[src/rtl/stream_watchdog_pkg.sv]
// Shared types and helpers for the stream watchdog controller.
package stream_watchdog_pkg;

  typedef enum logic [1:0] {
    DISABLED = 2'd0,
    ARMED    = 2'd1,
    TRIPPED  = 2'd2
  } wd_state_e;

  function automatic int unsigned idx_width(input int unsigned num_streams);
    return (num_streams > 1) ? $clog2(num_streams) : 1;
  endfunction

endpackage

[src/rtl/stream_watchdog_chan.sv]
// One monitored channel: enable/arm/trip FSM with a saturating inactivity counter.
module stream_watchdog_chan
  import stream_watchdog_pkg::*;
#(
  parameter int unsigned CntWidth  = 16,
  parameter bit          StallOnly = 1'b0
) (
  input  logic                clk_i,
  input  logic                rst_i,
  input  logic                en_i,
  input  logic [CntWidth-1:0] timeout_i,
  input  logic                clear_i,
  input  logic                valid_i,
  input  logic                ready_i,
  output logic                trip_o,
  output logic                pending_set_o
);

  wd_state_e           state_q, state_d;
  logic [CntWidth-1:0] cnt_q, cnt_d;
  logic [CntWidth:0]   cnt_inc;
  logic                handshake, count_cycle, hit;

  assign handshake   = valid_i & ready_i;
  assign count_cycle = StallOnly ? (valid_i & ~ready_i) : ~handshake;
  // One extra bit so cnt+1 never wraps before the compare or saturation test.
  assign cnt_inc     = {1'b0, cnt_q} + {{CntWidth{1'b0}}, 1'b1};
  assign hit         = (timeout_i != '0) && (cnt_inc >= {1'b0, timeout_i});

  always_comb begin
    state_d       = state_q;
    cnt_d         = cnt_q;
    pending_set_o = 1'b0;
    unique case (state_q)
      DISABLED: begin
        cnt_d = '0;
        if (en_i) state_d = ARMED;
      end
      ARMED: begin
        if (!en_i) begin
          state_d = DISABLED;
          cnt_d   = '0;
        end else if (clear_i || handshake) begin
          cnt_d = '0;
        end else if (count_cycle) begin
          if (hit) begin
            state_d       = TRIPPED;
            pending_set_o = 1'b1;
          end else if (!cnt_inc[CntWidth]) begin
            cnt_d = cnt_inc[CntWidth-1:0];
          end
        end
      end
      TRIPPED: begin
        if (clear_i) begin
          state_d = en_i ? ARMED : DISABLED;
          cnt_d   = '0;
        end
      end
      default: begin
        state_d = DISABLED;
        cnt_d   = '0;
      end
    endcase
  end

  always_ff @(posedge clk_i or posedge rst_i) begin
    if (rst_i) begin
      state_q <= DISABLED;
      cnt_q   <= '0;
      trip_o  <= 1'b0;
    end else begin
      state_q <= state_d;
      cnt_q   <= cnt_d;
      trip_o  <= (state_d == TRIPPED);
    end
  end

endmodule

[src/rtl/stream_watchdog_ctrl.sv]
// Watchdog over NumStreams ready/valid channels with a round-robin trip report stream.
module stream_watchdog_ctrl
  import stream_watchdog_pkg::*;
#(
  parameter int unsigned NumStreams = 4,
  parameter int unsigned CntWidth   = 16,
  parameter bit          StallOnly  = 1'b0,
  parameter int unsigned IdxWidth   = idx_width(NumStreams)
) (
  input  logic                  clk_i,
  input  logic                  rst_i,
  input  logic [NumStreams-1:0] en_i,
  input  logic [CntWidth-1:0]   timeout_i,
  input  logic [NumStreams-1:0] clear_i,
  input  logic [NumStreams-1:0] valid_i,
  input  logic [NumStreams-1:0] ready_i,
  output logic [NumStreams-1:0] trip_o,
  output logic                  any_trip_o,
  output logic                  rpt_valid_o,
  input  logic                  rpt_ready_i,
  output logic [IdxWidth-1:0]   rpt_idx_o
);

  logic [NumStreams-1:0] pending_set;
  logic [NumStreams-1:0] pending_q, pending_d;
  logic                  rpt_valid_d;
  logic [IdxWidth-1:0]   rpt_idx_d, rr_q, rr_d;
  logic [IdxWidth-1:0]   gnt_idx, cand_idx;
  logic                  gnt_found;
  int unsigned           cand;

  for (genvar g = 0; g < NumStreams; g++) begin : g_chan
    stream_watchdog_chan #(
      .CntWidth  (CntWidth),
      .StallOnly (StallOnly)
    ) u_chan (
      .clk_i         (clk_i),
      .rst_i         (rst_i),
      .en_i          (en_i[g]),
      .timeout_i     (timeout_i),
      .clear_i       (clear_i[g]),
      .valid_i       (valid_i[g]),
      .ready_i       (ready_i[g]),
      .trip_o        (trip_o[g]),
      .pending_set_o (pending_set[g])
    );
  end

  assign any_trip_o = |trip_o;

  // First pending channel at or after the rr pointer, wrapping.
  always_comb begin
    gnt_found = 1'b0;
    gnt_idx   = '0;
    cand      = 0;
    cand_idx  = '0;
    for (int unsigned k = 0; k < NumStreams; k++) begin
      cand     = (int'(rr_q) + k) % NumStreams;
      cand_idx = cand[IdxWidth-1:0];
      if (!gnt_found && pending_q[cand_idx]) begin
        gnt_found = 1'b1;
        gnt_idx   = cand_idx;
      end
    end
  end

  always_comb begin
    pending_d   = pending_q;
    rpt_valid_d = rpt_valid_o;
    rpt_idx_d   = rpt_idx_o;
    rr_d        = rr_q;
    if (rpt_valid_o) begin
      if (rpt_ready_i) begin
        pending_d[rpt_idx_o] = 1'b0;
        rpt_valid_d          = 1'b0;
        rr_d = (rpt_idx_o == IdxWidth'(NumStreams - 1)) ? '0 : rpt_idx_o + 1'b1;
      end
    end else if (gnt_found) begin
      rpt_valid_d = 1'b1;
      rpt_idx_d   = gnt_idx;
    end
    // New trips land after the clear so a re-trip on the acked channel is kept.
    pending_d = pending_d | pending_set;
  end

  always_ff @(posedge clk_i or posedge rst_i) begin
    if (rst_i) begin
      pending_q   <= '0;
      rpt_valid_o <= 1'b0;
      rpt_idx_o   <= '0;
      rr_q        <= '0;
    end else begin
      pending_q   <= pending_d;
      rpt_valid_o <= rpt_valid_d;
      rpt_idx_o   <= rpt_idx_d;
      rr_q        <= rr_d;
    end
  end

endmodule

[config.mk]
export PLATFORM = ihp-sg13g2
export DESIGN_NAME = stream_watchdog_ctrl
export DESIGN_NICKNAME = d
export VERILOG_FILES = /design/src/rtl/stream_watchdog_pkg.sv /design/src/rtl/stream_watchdog_chan.sv /design/src/rtl/stream_watchdog_ctrl.sv
export SDC_FILE = /design/constraint.sdc
export NUM_CORES = 1
export LEC_CHECK = 0
export ABC_AREA = 1
export BUFFER_PORTS_ARGS = -buffer_cell sg13g2_buf_2
export CAP_MARGIN = 20
export CORE_UTILIZATION = 55
export CTS_CLUSTER_SIZE = 4
export DETAILED_ROUTE_END_ITERATION = 12
export GPL_ROUTABILITY_DRIVEN = 0
export PLACE_DENSITY_LB_ADDON = 0.2
export REMOVE_ABC_BUFFERS = 1
export SYNTH_ARGS = -nofsm -noshare
export SYNTH_HDL_FRONTEND = slang
export SYNTH_SLANG_ARGS = --single-unit
[constraint.sdc]
create_clock -name clk_i -period 3.2 [get_ports clk_i]
set_input_delay 0.16 -clock clk_i [delete_from_list [all_inputs] [get_ports clk_i]]
set_output_delay 0.16 -clock clk_i [all_outputs]
set_load 0.1 [all_outputs]
* Yosys cells after proc, flatten, opt, wreduce, memory -nomap -nowiden
Cells that the tools add are included.
** Cells by class
- Add/sub/neg operators :: 8
- $mul :: 0
- Divide/modulo/power cells :: 0
- Order comparisons :: 10
- Equality and inequality tests :: 29
- Shifts and indexed selects :: 0
- Mux-type cells :: 104
- Bitwise logic cells :: 8
- Reductions and logical operators :: 27
** Operators with widths (number)
- two-way mux 16 bit :: 24
- case mux 16 bit (2 select lines) :: 4
- adder 16 x 1 -> 17 bit (second input constant) :: 4
- greater-or-equal comparator 17 x 16 -> 1 bit :: 4
- two-way mux 2 bit :: 29
- inequality test 4 bit (second input constant) :: 12
- two-way mux 1 bit :: 36
- case mux 2 bit (3 select lines) :: 4
- equality test 2 bit (second input constant) :: 9
- AND reduction 4 bit :: 4
- nonzero test 16 bit :: 1
- less-than comparator 2 x 3 -> 1 bit (second input constant) :: 5
- binary-select mux 1 bit (select 2 bit) :: 4
- equality test 2 x 1 -> 1 bit (second input constant) :: 4
- logical AND 1 bit :: 8
- zero test 2 bit :: 4
- two-way mux 4 bit :: 2
- inequality test 2 bit (second input constant) :: 4
- adder 2 x 1 -> 2 bit (second input constant) :: 2
- adder 2 bit (second input constant) :: 2
- bitwise AND 1 bit :: 4
- bitwise AND 4 bit :: 1
- logical OR 1 bit :: 4
- inverter 4 bit :: 1
- other kinds (7) :: 10
** Word-level totals
- Bits in registers :: 85
- Latch bits :: 0
- Memory bits (writable) :: 0
- ROM bits :: 0
- Logic and storage cells :: 202
- Memories :: 0

* Longest topological paths before layout
Gate-level depths: netlist of the first run.
- Depth after elaboration :: 14
- Mapped depth :: 30
- Depth with buffers taken out :: 26

* Hierarchy
Synthesis of the first run repeated with hierarchy kept, for this count alone.
** Unflattened totals
- Cell total of the unflattened synthesis :: 985
- Area, all modules :: 11949.5 µm²
** By module, submodules not included
- stream_watchdog_chan :: instances 4, cells each 224, area an instance 2701.6 µm², seq. area each 881.8 µm²
- stream_watchdog_ctrl :: instances 1, cells each 89, area an instance 1143.1 µm², seq. area each 440.9 µm²

* Worst setup path after synthesis of the first run
No wires, ideal clock.
- Path kind :: reg2reg
- From :: reg g_chan[2].u_chan.cnt_q[0]
- To :: reg g_chan[2].u_chan.cnt_q[8]
- Setup time :: 118 ps
- Arrival :: 2110 ps
- Data required time :: 3082 ps
- Slack :: 971 ps
- Cell stages (with the launch flop) :: 23
- Buffers on the path :: 4
- Cells stage by stage :: dfrbpq_1 -> buf_8 -> nand3_1 -> nor2_2 -> nand3_1 -> nand2b_2 -> nor2_2 -> nand4_1 -> nand3b_1 -> inv_2 -> nand3_1 -> nor2b_2 -> a21oi_2 -> nand2_1 -> nand2_2 -> nand2_2 -> nand3_1 -> buf_8 -> nand3_1 -> buf_8 -> buf_16 -> nand2_2 -> nand2_2
** Between the ends
- Word-level cells in the longest chain between the ends :: 7
- Elaborated cells on any way between the ends :: 12
** Ends and longest elaborated chain
- start, declared :: line stream_watchdog_chan.sv:20 : logic [CntWidth-1:0] cnt_q, cnt_d;
- start signal, assigned :: line stream_watchdog_chan.sv:74 : cnt_q <= cnt_d;
- adder 16 x 1 -> 17 bit (*) :: line stream_watchdog_chan.sv:27 : assign cnt_inc = {1'b0, cnt_q} + {{CntWidth{1'b0}}, 1'b1};
- branches (longest 6 deep; another with greater-or-equal comparator 17 x 16 -> 1 bit)
Mark *: on every way between the ends. The select of a mux whose other input is x is not followed.
A chain may end at the register's enable or synchronous reset.

* Final worst setup path of the first run
- From :: reg g_chan[2].u_chan.cnt_q[0]
- To :: reg g_chan[2].u_chan.cnt_q[4]
Same word-level chain as after synthesis.

==> run_results.csv, run 1 <==
group,metric,value,unit
outcome,status,"finished, violations left",
outcome,violations,"fanout limit",
finish,antennaDiodeCount,0,
clocking,cts_root_buf,"buf_8",
detailed_routing,drt-pass1-iter-count,5,
die,die_w,177,µm
setup_path,cp.required,3.38,ns
grt,grt_pass1_vias,5815,
min_path,hold_class,"in2reg",
clocking,clockBufferDepth,2,
timing,holdWs,0.0555,ns
finish,multiInputGateArea,6050,µm²
timing,drv_fanout,1,
grt,grt_overflow,0,
detailed_routing,via_count,5920,
setup_path,crit_chain,"nand3_1 > nor2_2 > nand3_1 > nand2b_2 > nor2_2 > nand4_1 > nand3b_1 > inv_2 > nand3_1 > nor2b_2 > a21oi_2 > nand2_1 > nand2_2 > nand2_2 > nand3_1 > buf_1 > buf_1 > nand4_1 > nand2_2",
power,p_leak,533,nW
synthesis,ys_ff_latch,81,
synthesis,synth_cell_types,29,
grt,antenna_found_initial,0,
die,die_area,31300,µm²
clocking,numCtsBuffers,17,
placement,port_buffers,42,
detailed_routing,drtIter0Drc,310,
placement,dp_hpwl,17100,µm
clocking,clock_latency,0.30,ns
timing,final.setup.tns,0,ns
synthesis,synth_top_area_cell,"dfrbpq_1",
synthesis,syn_area_per_cell,12.6,µm²
die,initial_core_util,56.0,%
synthesis,synth.top_cells.by_area,"dfrbpq_1 36%, nand2_1 14%, nor2_1 8.3%",
setup_path,worstPathMaxFanout,8,
timing,maxSlewViolCount,0,
setup_path,cp-start-kind,"flip-flop",
setup_path,crit_path_max_incr_delay,0.25,ns
detailed_routing,drt_wl_total,22400,µm
power,ir_drop,15.9,mV
die,die_h,177,µm
detailed_routing,avgViaCountPerCell,6.15,
setup_path,path_delay_family,"simple AND/OR/NAND/NOR gates",
synthesis,synthesis.area,11100,µm²
placement,place_area,11200,µm²
timing,min_period_over_period,87.5,%
placement,pre_cts_ws,0.431,ns
finish,fin_util,61.2,%
clocking,clkTransAtPathRegs,0.03,ns
clocking,htree_num_levels,4,
timing,clock.fmax,357,MHz
grt,grtUsageTotal,9.92,%
setup_path,end_kind,"flip-flop",
detailed_routing,wire_per_inst,23.3,µm
timing,hold_violations,0,
synthesis,synth_top_area_share,35.9,%
grt,grt_pass1_wl,36200,µm
clocking,post-cts-setup-buffers,0,
timing,finalSetupViolations,0,
finish,fillers,1086,
detailed_routing,antenna_left,0,
finish,areaGrowthSynthToFinish,9.22,%
setup_path,cp_slowest_cell,"dfrbpq_1",
grt,grt_max_degree,17,
clocking,cts_tree,"done",
finish,drive_gt1_share,11.6,%
finish,ff_latch_area,3970,µm²
synthesis,ys.warnings.count,1,
die,rows,37,
die,num_tap_cells,0,
clocking,cts.sinks,81,
timing,relSlewSlack,88.2,%
timing,skew,0.00390,ns
timing,rsz0062_at_grt,"false",
setup_path,path_buf_inv,3,
job,cap_violations,0,
clocking,ctsResizeCount,0,
detailed_routing,drc_errors,0,
synthesis,ys_seq_area_share,35.9,%
synthesis,syn_inst,879,
die,io_pins,43,
setup_path,worst_path_most_repeated_cell,"nand3_1",
timing,fin_crit,2.80,ns
finish,postLayoutCellArea,12100,µm²
finish,fin_nets,985,
timing,setup_slack,0.398,ns
setup_path,crit_arrival,2.98,ns
setup_path,crit_type,"reg2reg",
power,power.density,242,nW/µm²
die,core_region_area,19700,µm²
timing,worstMarginPinSlew,0.296,ns
[cell usage in the layout (no fill, tap or decap), drive strengths merged, types with 6 or more instances in the layout]
cell,count
a21oi,33
nor2b,10
nand2b,33
nand4,72
a22oi,21
nand3b,6
nor2,132
xnor2,20
buf,118
xor2,23
inv,89
nand2,250
o21ai,14
dfrbpq,81
nand3,47
[synthesized netlist by cell type]
cell	count
nand4_1	72
o21ai_1	14
buf_4	4
nor3_1	3
a21oi_1	31
nand3b_1	6
buf_8	10
nor2_1	126
a21o_1	2
nand3_1	47
nand2_2	37
xnor2_1	20
a21oi_2	2
nand2b_1	31
buf_16	2
and2_1	4
inv_1	71
nor2b_1	7
buf_1	31
inv_2	3
nor4_1	4
nor2b_2	3
nor2_2	6
nand2b_2	2
nand2_1	213
dfrbpq_1	81
a22oi_1	21
buf_2	3
xor2_1	23
[metrics by stage]
step / power (mW) / instances
3_5_place_dp: 1.81 / 930
6_report: 2.93 / 963
5_1_grt: 3.02 / 963
2_1_floorplan: 1.71 / 829
4_1_cts: 2.94 / 963
3_3_place_gp: 1.80 / 930
[worst min-delay path, delay by kind of cell]
kind,cells,cell delay [ns]
buf+inv,1,0.06
simple gates,2,0.09
[layout make-up]
type                            count  share of cell area, %
Inverter                           74                   3.38
Clock buffer                       17                   6.20
Sequential cell                    81                   32.8
Multi-Input combinational cell    674                   50.1
Clock inverter                     15                  0.676
Timing Repair Buffer              102                   6.83
[flip-flops by register name, indices dropped and copies added, names as in the netlist]
| name | count |
|---|---|
| rpt_idx_o | 2 |
| pending_q | 4 |
| rpt_valid_o | 1 |
| rr_q | 2 |
| g_chan.u_chan.cnt_q | 64 |
| g_chan.u_chan.state_q | 8 |
[worst paths after layout]
kind / startpoint / to / slack, ns / depth (start not counted)
worst min register to register: g_chan[2].u_chan.cnt_q[7]$_DFFE_PP0P_ / g_chan[2].u_chan.cnt_q[7]$_DFFE_PP0P_ / 0.29 / 2
min in group asynchronous: rst_i / g_chan[2].u_chan.cnt_q[0]$_DFFE_PP0P_ / 0.26 / 2
worst max register to register: g_chan[2].u_chan.cnt_q[0]$_DFFE_PP0P_ / g_chan[2].u_chan.cnt_q[4]$_DFFE_PP0P_ / 0.40 / 19
worst max-delay path: g_chan[2].u_chan.cnt_q[0]$_DFFE_PP0P_ / g_chan[2].u_chan.cnt_q[4]$_DFFE_PP0P_ / 0.40 / 19
max in group asynchronous: rst_i / g_chan[3].u_chan.cnt_q[9]$_DFFE_PP0P_ / 2.14 / 5
worst min-delay path: en_i[1] / g_chan[1].u_chan.state_q[0]$_DFF_PP0_ / 0.06 / 3
[cells by family (layout without fill, tap and decap cells)]
kind of cell | Yosys count | in the layout | synth area share (%)
AND/OR/NAND/NOR | 561 | 561 | 42.8
buffers and inverters | 124 | 208 | 9.45
XOR/XNOR | 43 | 43 | 5.64
flip-flops | 81 | 81 | 35.9
AO/OA/AOI/OAI | 70 | 70 | 6.24
[metal layers]
| layer | vias up | GRT usage [%] | routed length [µm] |
|---|---|---|---|
| Metal1 | 3077 | - | - |
| Metal2 | 2641 | 25.3 | 11400 |
| Metal3 | 202 | 15.0 | 9520 |
| Metal4 | 0 | 0.666 | 1480 |
| Metal5 | - | 0 | 0 |
[power by group]
part,switching (mW),internal (mW)
Sequential,0.0254,1.44
Combinational,0.230,0.106
Clock,0.365,0.762
[timing repair]
| item | in CTS | in global routing |
|---|---|---|
| endpoints found under the setup margin | 0 | 0 |
| hold endpoints to repair | 1 | 0 |
| hold buffers | 1 | 0 |
Note: power is estimated with default switching activity, not from simulation.
==> run 2, diff against run 1 <==
--- a/config.mk
+++ b/config.mk
@@ -9,11 +9,13 @@
 export BUFFER_PORTS_ARGS = -buffer_cell sg13g2_buf_2
 export CAP_MARGIN = 20
 export CORE_UTILIZATION = 55
+export CTS_BUF_LIST = sg13g2_buf_8
 export CTS_CLUSTER_SIZE = 4
 export DETAILED_ROUTE_END_ITERATION = 12
 export GPL_ROUTABILITY_DRIVEN = 0
 export PLACE_DENSITY_LB_ADDON = 0.2
 export REMOVE_ABC_BUFFERS = 1
+export SLEW_MARGIN = 5
 export SYNTH_ARGS = -nofsm -noshare
 export SYNTH_HDL_FRONTEND = slang
 export SYNTH_SLANG_ARGS = --single-unit
==> run 2 against run 1 <==
The flow still finishes with violations (fanout limit). Total power fell by 15%. Sequential share of layout area up 1.0 points. Worst hold slack better by 0.015 ns. Clock-buffer cell count stayed put. Sequential cell count unchanged. Global-route usage down 0.12 points. Wire length shrank 1.2%. Combinational power about the same. Maximum frequency grew 0.42%.
==> run_results.csv, run 2 (synthesis gave the netlist of run 1 again) <==
group,metric,value,unit
setup_path,worstPathMaxFanout,8,
timing,worstMarginPinSlew,0.303,ns
clocking,cts_root_buf,"buf_8",
grt,grt_overflow,0,
timing,skew,0.00626,ns
setup_path,end_kind,"flip-flop",
grt,grt_pass1_wl,35700,µm
die,die_area,31300,µm²
finish,postLayoutCellArea,11700,µm²
power,ir_drop,10.8,mV
timing,final.setup.tns,0,ns
clocking,post-cts-setup-buffers,0,
timing,fin_crit,2.79,ns
timing,rsz0062_at_grt,"false",
clocking,htree_num_levels,4,
detailed_routing,drc_errors,0,
clocking,cts.sinks,81,
clocking,ctsResizeCount,0,
setup_path,crit_path_max_incr_delay,0.25,ns
power,power.density,213,nW/µm²
outcome,violations,"fanout limit",
die,die_h,177,µm
finish,largest_reg_flops,64,
die,initial_core_util,56.0,%
die,rows,37,
timing,finalSetupViolations,0,
setup_path,r2r-end,"g_chan[2].u_chan.cnt_q[4]$_DFFE_PP0P_",
finish,reg_top3,"g_chan.u_chan.cnt_q x64, g_chan.u_chan.state_q x8, pending_q x4",
clocking,clockBufferDepth,2,
finish,stdcell_count,962,
timing,setup_slack,0.410,ns
min_path,hold_class,"in2reg",
die,io_pins,43,
placement,dp_hpwl,17100,µm
grt,grtUsageTotal,9.80,%
placement,place_area,11200,µm²
timing,clock.fmax,358,MHz
timing,hold_violations,0,
finish,fin_util,59.4,%
setup_path,path_delay_family,"simple AND/OR/NAND/NOR gates",
finish,layout_common_cells,"213 x nand2_1, 126 x nor2_1, 86 x inv_1",
finish,fin_nets,984,
job,cap_violations,0,
die,num_tap_cells,0,
timing,drv_fanout,1,
grt,antenna_found_initial,0,
setup_path,crit_chain,"nand3_1 > nor2_2 > nand3_1 > nand2b_2 > nor2_2 > nand4_1 > nand3b_1 > inv_2 > nand3_1 > nor2b_2 > a21oi_2 > nand2_1 > nand2_2 > nand2_2 > nand3_1 > buf_1 > buf_1 > nand4_1 > nand2_2",
setup_path,r2r-start,"g_chan[2].u_chan.cnt_q[0]$_DFFE_PP0P_",
setup_path,path_buf_inv,3,
power,p_leak,544,nW
die,die_w,177,µm
die,core_region_area,19700,µm²
setup_path,cp_slowest_cell,"dfrbpq_1",
setup_path,cp.required,3.31,ns
detailed_routing,drt-pass1-iter-count,5,
detailed_routing,drtIter0Drc,312,
power,finalPower,2.50,mW
grt,grt_max_degree,17,
clocking,numCtsBuffers,17,
outcome,status,"finished, violations left",
timing,min_period_over_period,87.2,%
setup_path,cp.depth,19,
timing,maxSlewViolCount,0,
placement,pre_cts_ws,0.431,ns
detailed_routing,via_count,5894,
setup_path,r2r_slack,0.41,ns
clocking,holdBufCountCts,0,
placement,placed_cells,930,
finish,largest-register,"g_chan.u_chan.cnt_q",
clocking,clkTransAtPathRegs,0.03,ns
timing,relSlewSlack,87.9,%
placement,port_buffers,42,
detailed_routing,wire_per_inst,23.0,µm
setup_path,crit_start,"g_chan[2].u_chan.cnt_q[0]$_DFFE_PP0P_",
finish,final_common_cell,"nand2_1",
finish,drive_gt1_share,11.6,%
finish,antennaDiodeCount,0,
setup_path,cp-start-kind,"flip-flop",
clocking,clock_latency,0.23,ns
setup_path,worst_path_most_repeated_cell,"nand3_1",
clocking,cts_tree,"done",
detailed_routing,antenna_left,0,
finish,areaGrowthSynthToFinish,5.92,%
setup_path,crit_arrival,2.90,ns
detailed_routing,avgViaCountPerCell,6.13,
setup_path,endpoint,"g_chan[2].u_chan.cnt_q[4]$_DFFE_PP0P_",
detailed_routing,drt_wl_total,22100,µm
grt,grt_pass1_vias,5750,
timing,holdWs,0.0700,ns
setup_path,crit_type,"reg2reg",
setup_path,rr_worst_depth,19,
==> run 2: cell types whose count changed in the layout (fill, tap and decap cells not counted), sizes merged <==
cell,change
dlygate4sd3,-1
==> run 2: power breakdown <==
group	total [mW]	switching, mW	internal [mW]
Sequential	1.46	0.0258	1.44
Clock	0.704	0.302	0.401
Combinational	0.334	0.229	0.105
==> run 2: final cells by class <==
type,instances,area [µm²]
timing repair buffer,101,809
sequential,81,3970
clock buffer,17,401
multi-input combinational,674,6050
fill,1117,8020
clock inverter,15,81.6
inverter,74,408
==> run 2: routing by layer <==
layer	vias up	GRT usage, %	wire [µm]
Metal1	3076	-	-
Metal2	2621	24.9	11400
Metal3	192	15.1	9400
Metal4	5	0.377	1320
Metal5	-	0	42
==> run 2: how the worst min path moves through the flow <==
stage                     slack [ns]                                      to                                    from  cells past startpoint
after global routing            0.05                   rpt_valid_o$_DFF_PP0_                             rpt_ready_i                      2
final                           0.07                   rpt_valid_o$_DFF_PP0_                             rpt_ready_i                      2
after CTS                       0.05                   rpt_valid_o$_DFF_PP0_                             rpt_ready_i                      2
after global placement          0.28  g_chan[1].u_chan.cnt_q[14]$_DFFE_PP0P_  g_chan[1].u_chan.cnt_q[14]$_DFFE_PP0P_                      2
after detailed placement        0.28   g_chan[2].u_chan.cnt_q[3]$_DFFE_PP0P_   g_chan[2].u_chan.cnt_q[3]$_DFFE_PP0P_                      2
after floorplan                 0.23                   rpt_valid_o$_DFF_PP0_                             rpt_ready_i                      1
==> run 3, diff against run 2 <==
--- a/config.mk
+++ b/config.mk
@@ -8,11 +8,14 @@
 export ABC_AREA = 1
 export BUFFER_PORTS_ARGS = -buffer_cell sg13g2_buf_2
 export CAP_MARGIN = 20
-export CORE_UTILIZATION = 55
+export CELL_PAD_IN_SITES_DETAIL_PLACEMENT = 0
+export CELL_PAD_IN_SITES_GLOBAL_PLACEMENT = 1
+export CORE_UTILIZATION = 48
 export CTS_BUF_LIST = sg13g2_buf_8
 export CTS_CLUSTER_SIZE = 4
 export DETAILED_ROUTE_END_ITERATION = 12
 export GPL_ROUTABILITY_DRIVEN = 0
+export MAX_ROUTING_LAYER = Metal4
 export PLACE_DENSITY_LB_ADDON = 0.2
 export REMOVE_ABC_BUFFERS = 1
 export SLEW_MARGIN = 5
==> run 3 against run 2 <==
Global-route usage increased by 2.7 points. Die area increased by 12%. Sequential power about the same. The run still ends with fanout limit unresolved. Via count decreased by 0.78%. Final area about the same. Wire length increased by 2.3%.
==> run_results.csv, run 3 (synthesis gave the netlist of run 1 again) <==
group,metric,value,unit
finish,layout_common_cells,"213 x nand2_1, 126 x nor2_1, 86 x inv_1",
detailed_routing,antenna_left,0,
finish,fin_nets,983,
grt,grt_max_degree,17,
job,cap_violations,0,
setup_path,crit_start,"g_chan[2].u_chan.cnt_q[0]$_DFFE_PP0P_",
setup_path,r2r_slack,0.39,ns
setup_path,crit_arrival,2.92,ns
finish,drive_gt1_share,11.7,%
die,io_pins,43,
die,die_w,187,µm
clocking,post-cts-setup-buffers,0,
die,initial_core_util,49.6,%
placement,port_buffers,42,
clocking,htree_num_levels,4,
grt,grt_pass1_wl,36400,µm
timing,maxSlewViolCount,0,
timing,relSlewSlack,88.3,%
setup_path,end_kind,"flip-flop",
die,die_h,187,µm
power,p_leak,693,nW
setup_path,crit_chain,"nand3_1 > nor2_2 > nand3_1 > nand2b_2 > nor2_2 > nand4_1 > nand3b_1 > inv_2 > nand3_1 > nand2b_1 > nand2_2 > a21oi_2 > nand2_2 > nand2_2 > nand3_1 > nand3_1 > buf_1 > nand2_2 > nand2_2",
detailed_routing,wire_per_inst,23.6,µm
setup_path,cp_slowest_cell,"dfrbpq_1",
finish,largest_reg_flops,64,
clocking,clock_latency,0.24,ns
finish,reg_top3,"g_chan.u_chan.cnt_q x64, g_chan.u_chan.state_q x8, pending_q x4",
clocking,holdBufCountCts,0,
finish,largest-register,"g_chan.u_chan.cnt_q",
clocking,clkTransAtPathRegs,0.03,ns
die,rows,39,
clocking,clockBufferDepth,2,
detailed_routing,via_count,5848,
timing,worstMarginPinSlew,0.295,ns
clocking,cts_root_buf,"buf_8",
setup_path,path_buf_inv,2,
finish,final_common_cell,"nand2_1",
finish,antennaDiodeCount,0,
clocking,numCtsBuffers,17,
finish,fin_util,52.5,%
setup_path,r2r-start,"g_chan[2].u_chan.cnt_q[0]$_DFFE_PP0P_",
clocking,ctsResizeCount,0,
timing,hold_violations,0,
setup_path,cp-start-kind,"flip-flop",
detailed_routing,drt_wl_total,22600,µm
power,power.density,212,nW/µm²
grt,grtUsageTotal,12.5,%
timing,finalSetupViolations,0,
detailed_routing,drtIter0Drc,294,
timing,drv_fanout,1,
detailed_routing,avgViaCountPerCell,6.09,
die,num_tap_cells,0,
timing,min_period_over_period,87.8,%
power,ir_drop,5.03,mV
timing,rsz0062_at_grt,"false",
outcome,violations,"fanout limit",
setup_path,path_delay_family,"simple AND/OR/NAND/NOR gates",
setup_path,crit_path_max_incr_delay,0.25,ns
power,finalPower,2.49,mW
timing,fin_crit,2.81,ns
timing,holdWs,0.0848,ns
setup_path,crit_type,"reg2reg",
timing,final.setup.tns,0,ns
timing,clock.fmax,356,MHz
setup_path,cp.required,3.31,ns
die,core_region_area,22300,µm²
die,die_area,34900,µm²
min_path,hold_class,"in2reg",
finish,areaGrowthSynthToFinish,5.85,%
setup_path,worstPathMaxFanout,8,
grt,grt_pass1_vias,5777,
clocking,cts.sinks,81,
placement,dp_hpwl,17800,µm
timing,skew,0.00833,ns
clocking,cts_tree,"done",
detailed_routing,drc_errors,0,
grt,grt_overflow,0,
min_path,min_from,"rpt_ready_i",
detailed_routing,drt-pass1-iter-count,5,
outcome,status,"finished, violations left",
grt,antenna_found_initial,0,
==> run 3: final cells by class <==
type                       instances  area, µm²
sequential                        81       3970
clock inverter                    15       81.6
timing repair buffer             100        802
inverter                          74        408
multi-input combinational        674       6050
clock buffer                      17        401
fill                            1369      10600
==> run 3: through the flow <==
stage               instances  cell area, µm²  setup WS (ns)
floorplan                 829           10400          0.506
global placement          929           11200          0.472
detailed placement        929           11200          0.389
CTS                       961           11700          0.366
global route              961           11700         0.0432
finish                    961           11700          0.389
==> run 3: worst register-to-register path, stage delays in order, from the launching register on <==
cell and delay, ns:
dfrbpq_1 0.25, nand3_1 0.19, nor2_2 0.12, nand3_1 0.15
nand2b_2 0.16, nor2_2 0.10, nand4_1 0.19, nand3b_1 0.23
inv_2 0.06, nand3_1 0.13, nand2b_1 0.10, nand2_2 0.08
a21oi_2 0.07, nand2_2 0.06, nand2_2 0.04, nand3_1 0.22
nand3_1 0.14, buf_1 0.25, nand2_2 0.09, nand2_2 0.04
==> run 3: worst paths after layout <==
kind | endpoint | cells past startpoint
max | g_chan[2].u_chan.cnt_q[0]$_DFFE_PP0P_ | 19
min reg2reg | g_chan[2].u_chan.cnt_q[3]$_DFFE_PP0P_ | 2
min | rpt_valid_o$_DFF_PP0_ | 2
min in group asynchronous | g_chan[0].u_chan.cnt_q[5]$_DFFE_PP0P_ | 2
max in group asynchronous | pending_q[3]$_DFF_PP0_ | 5
max reg2reg | g_chan[2].u_chan.cnt_q[0]$_DFFE_PP0P_ | 19
==> run 3: power by group <==
part           switching (mW)  total (mW)  internal, mW
registers              0.0235        1.46          1.44
clock network           0.289       0.691         0.401
logic                   0.230       0.335         0.105
total                   0.543        2.49          1.94
==> run 3: routing by layer <==
layer,track usage (%),vias up,wire length [µm]
Metal5,-,-,0
Metal4,0.0257,0,958
Metal3,14.2,177,9890
Metal2,22.9,2607,11800
Metal1,-,3064,-
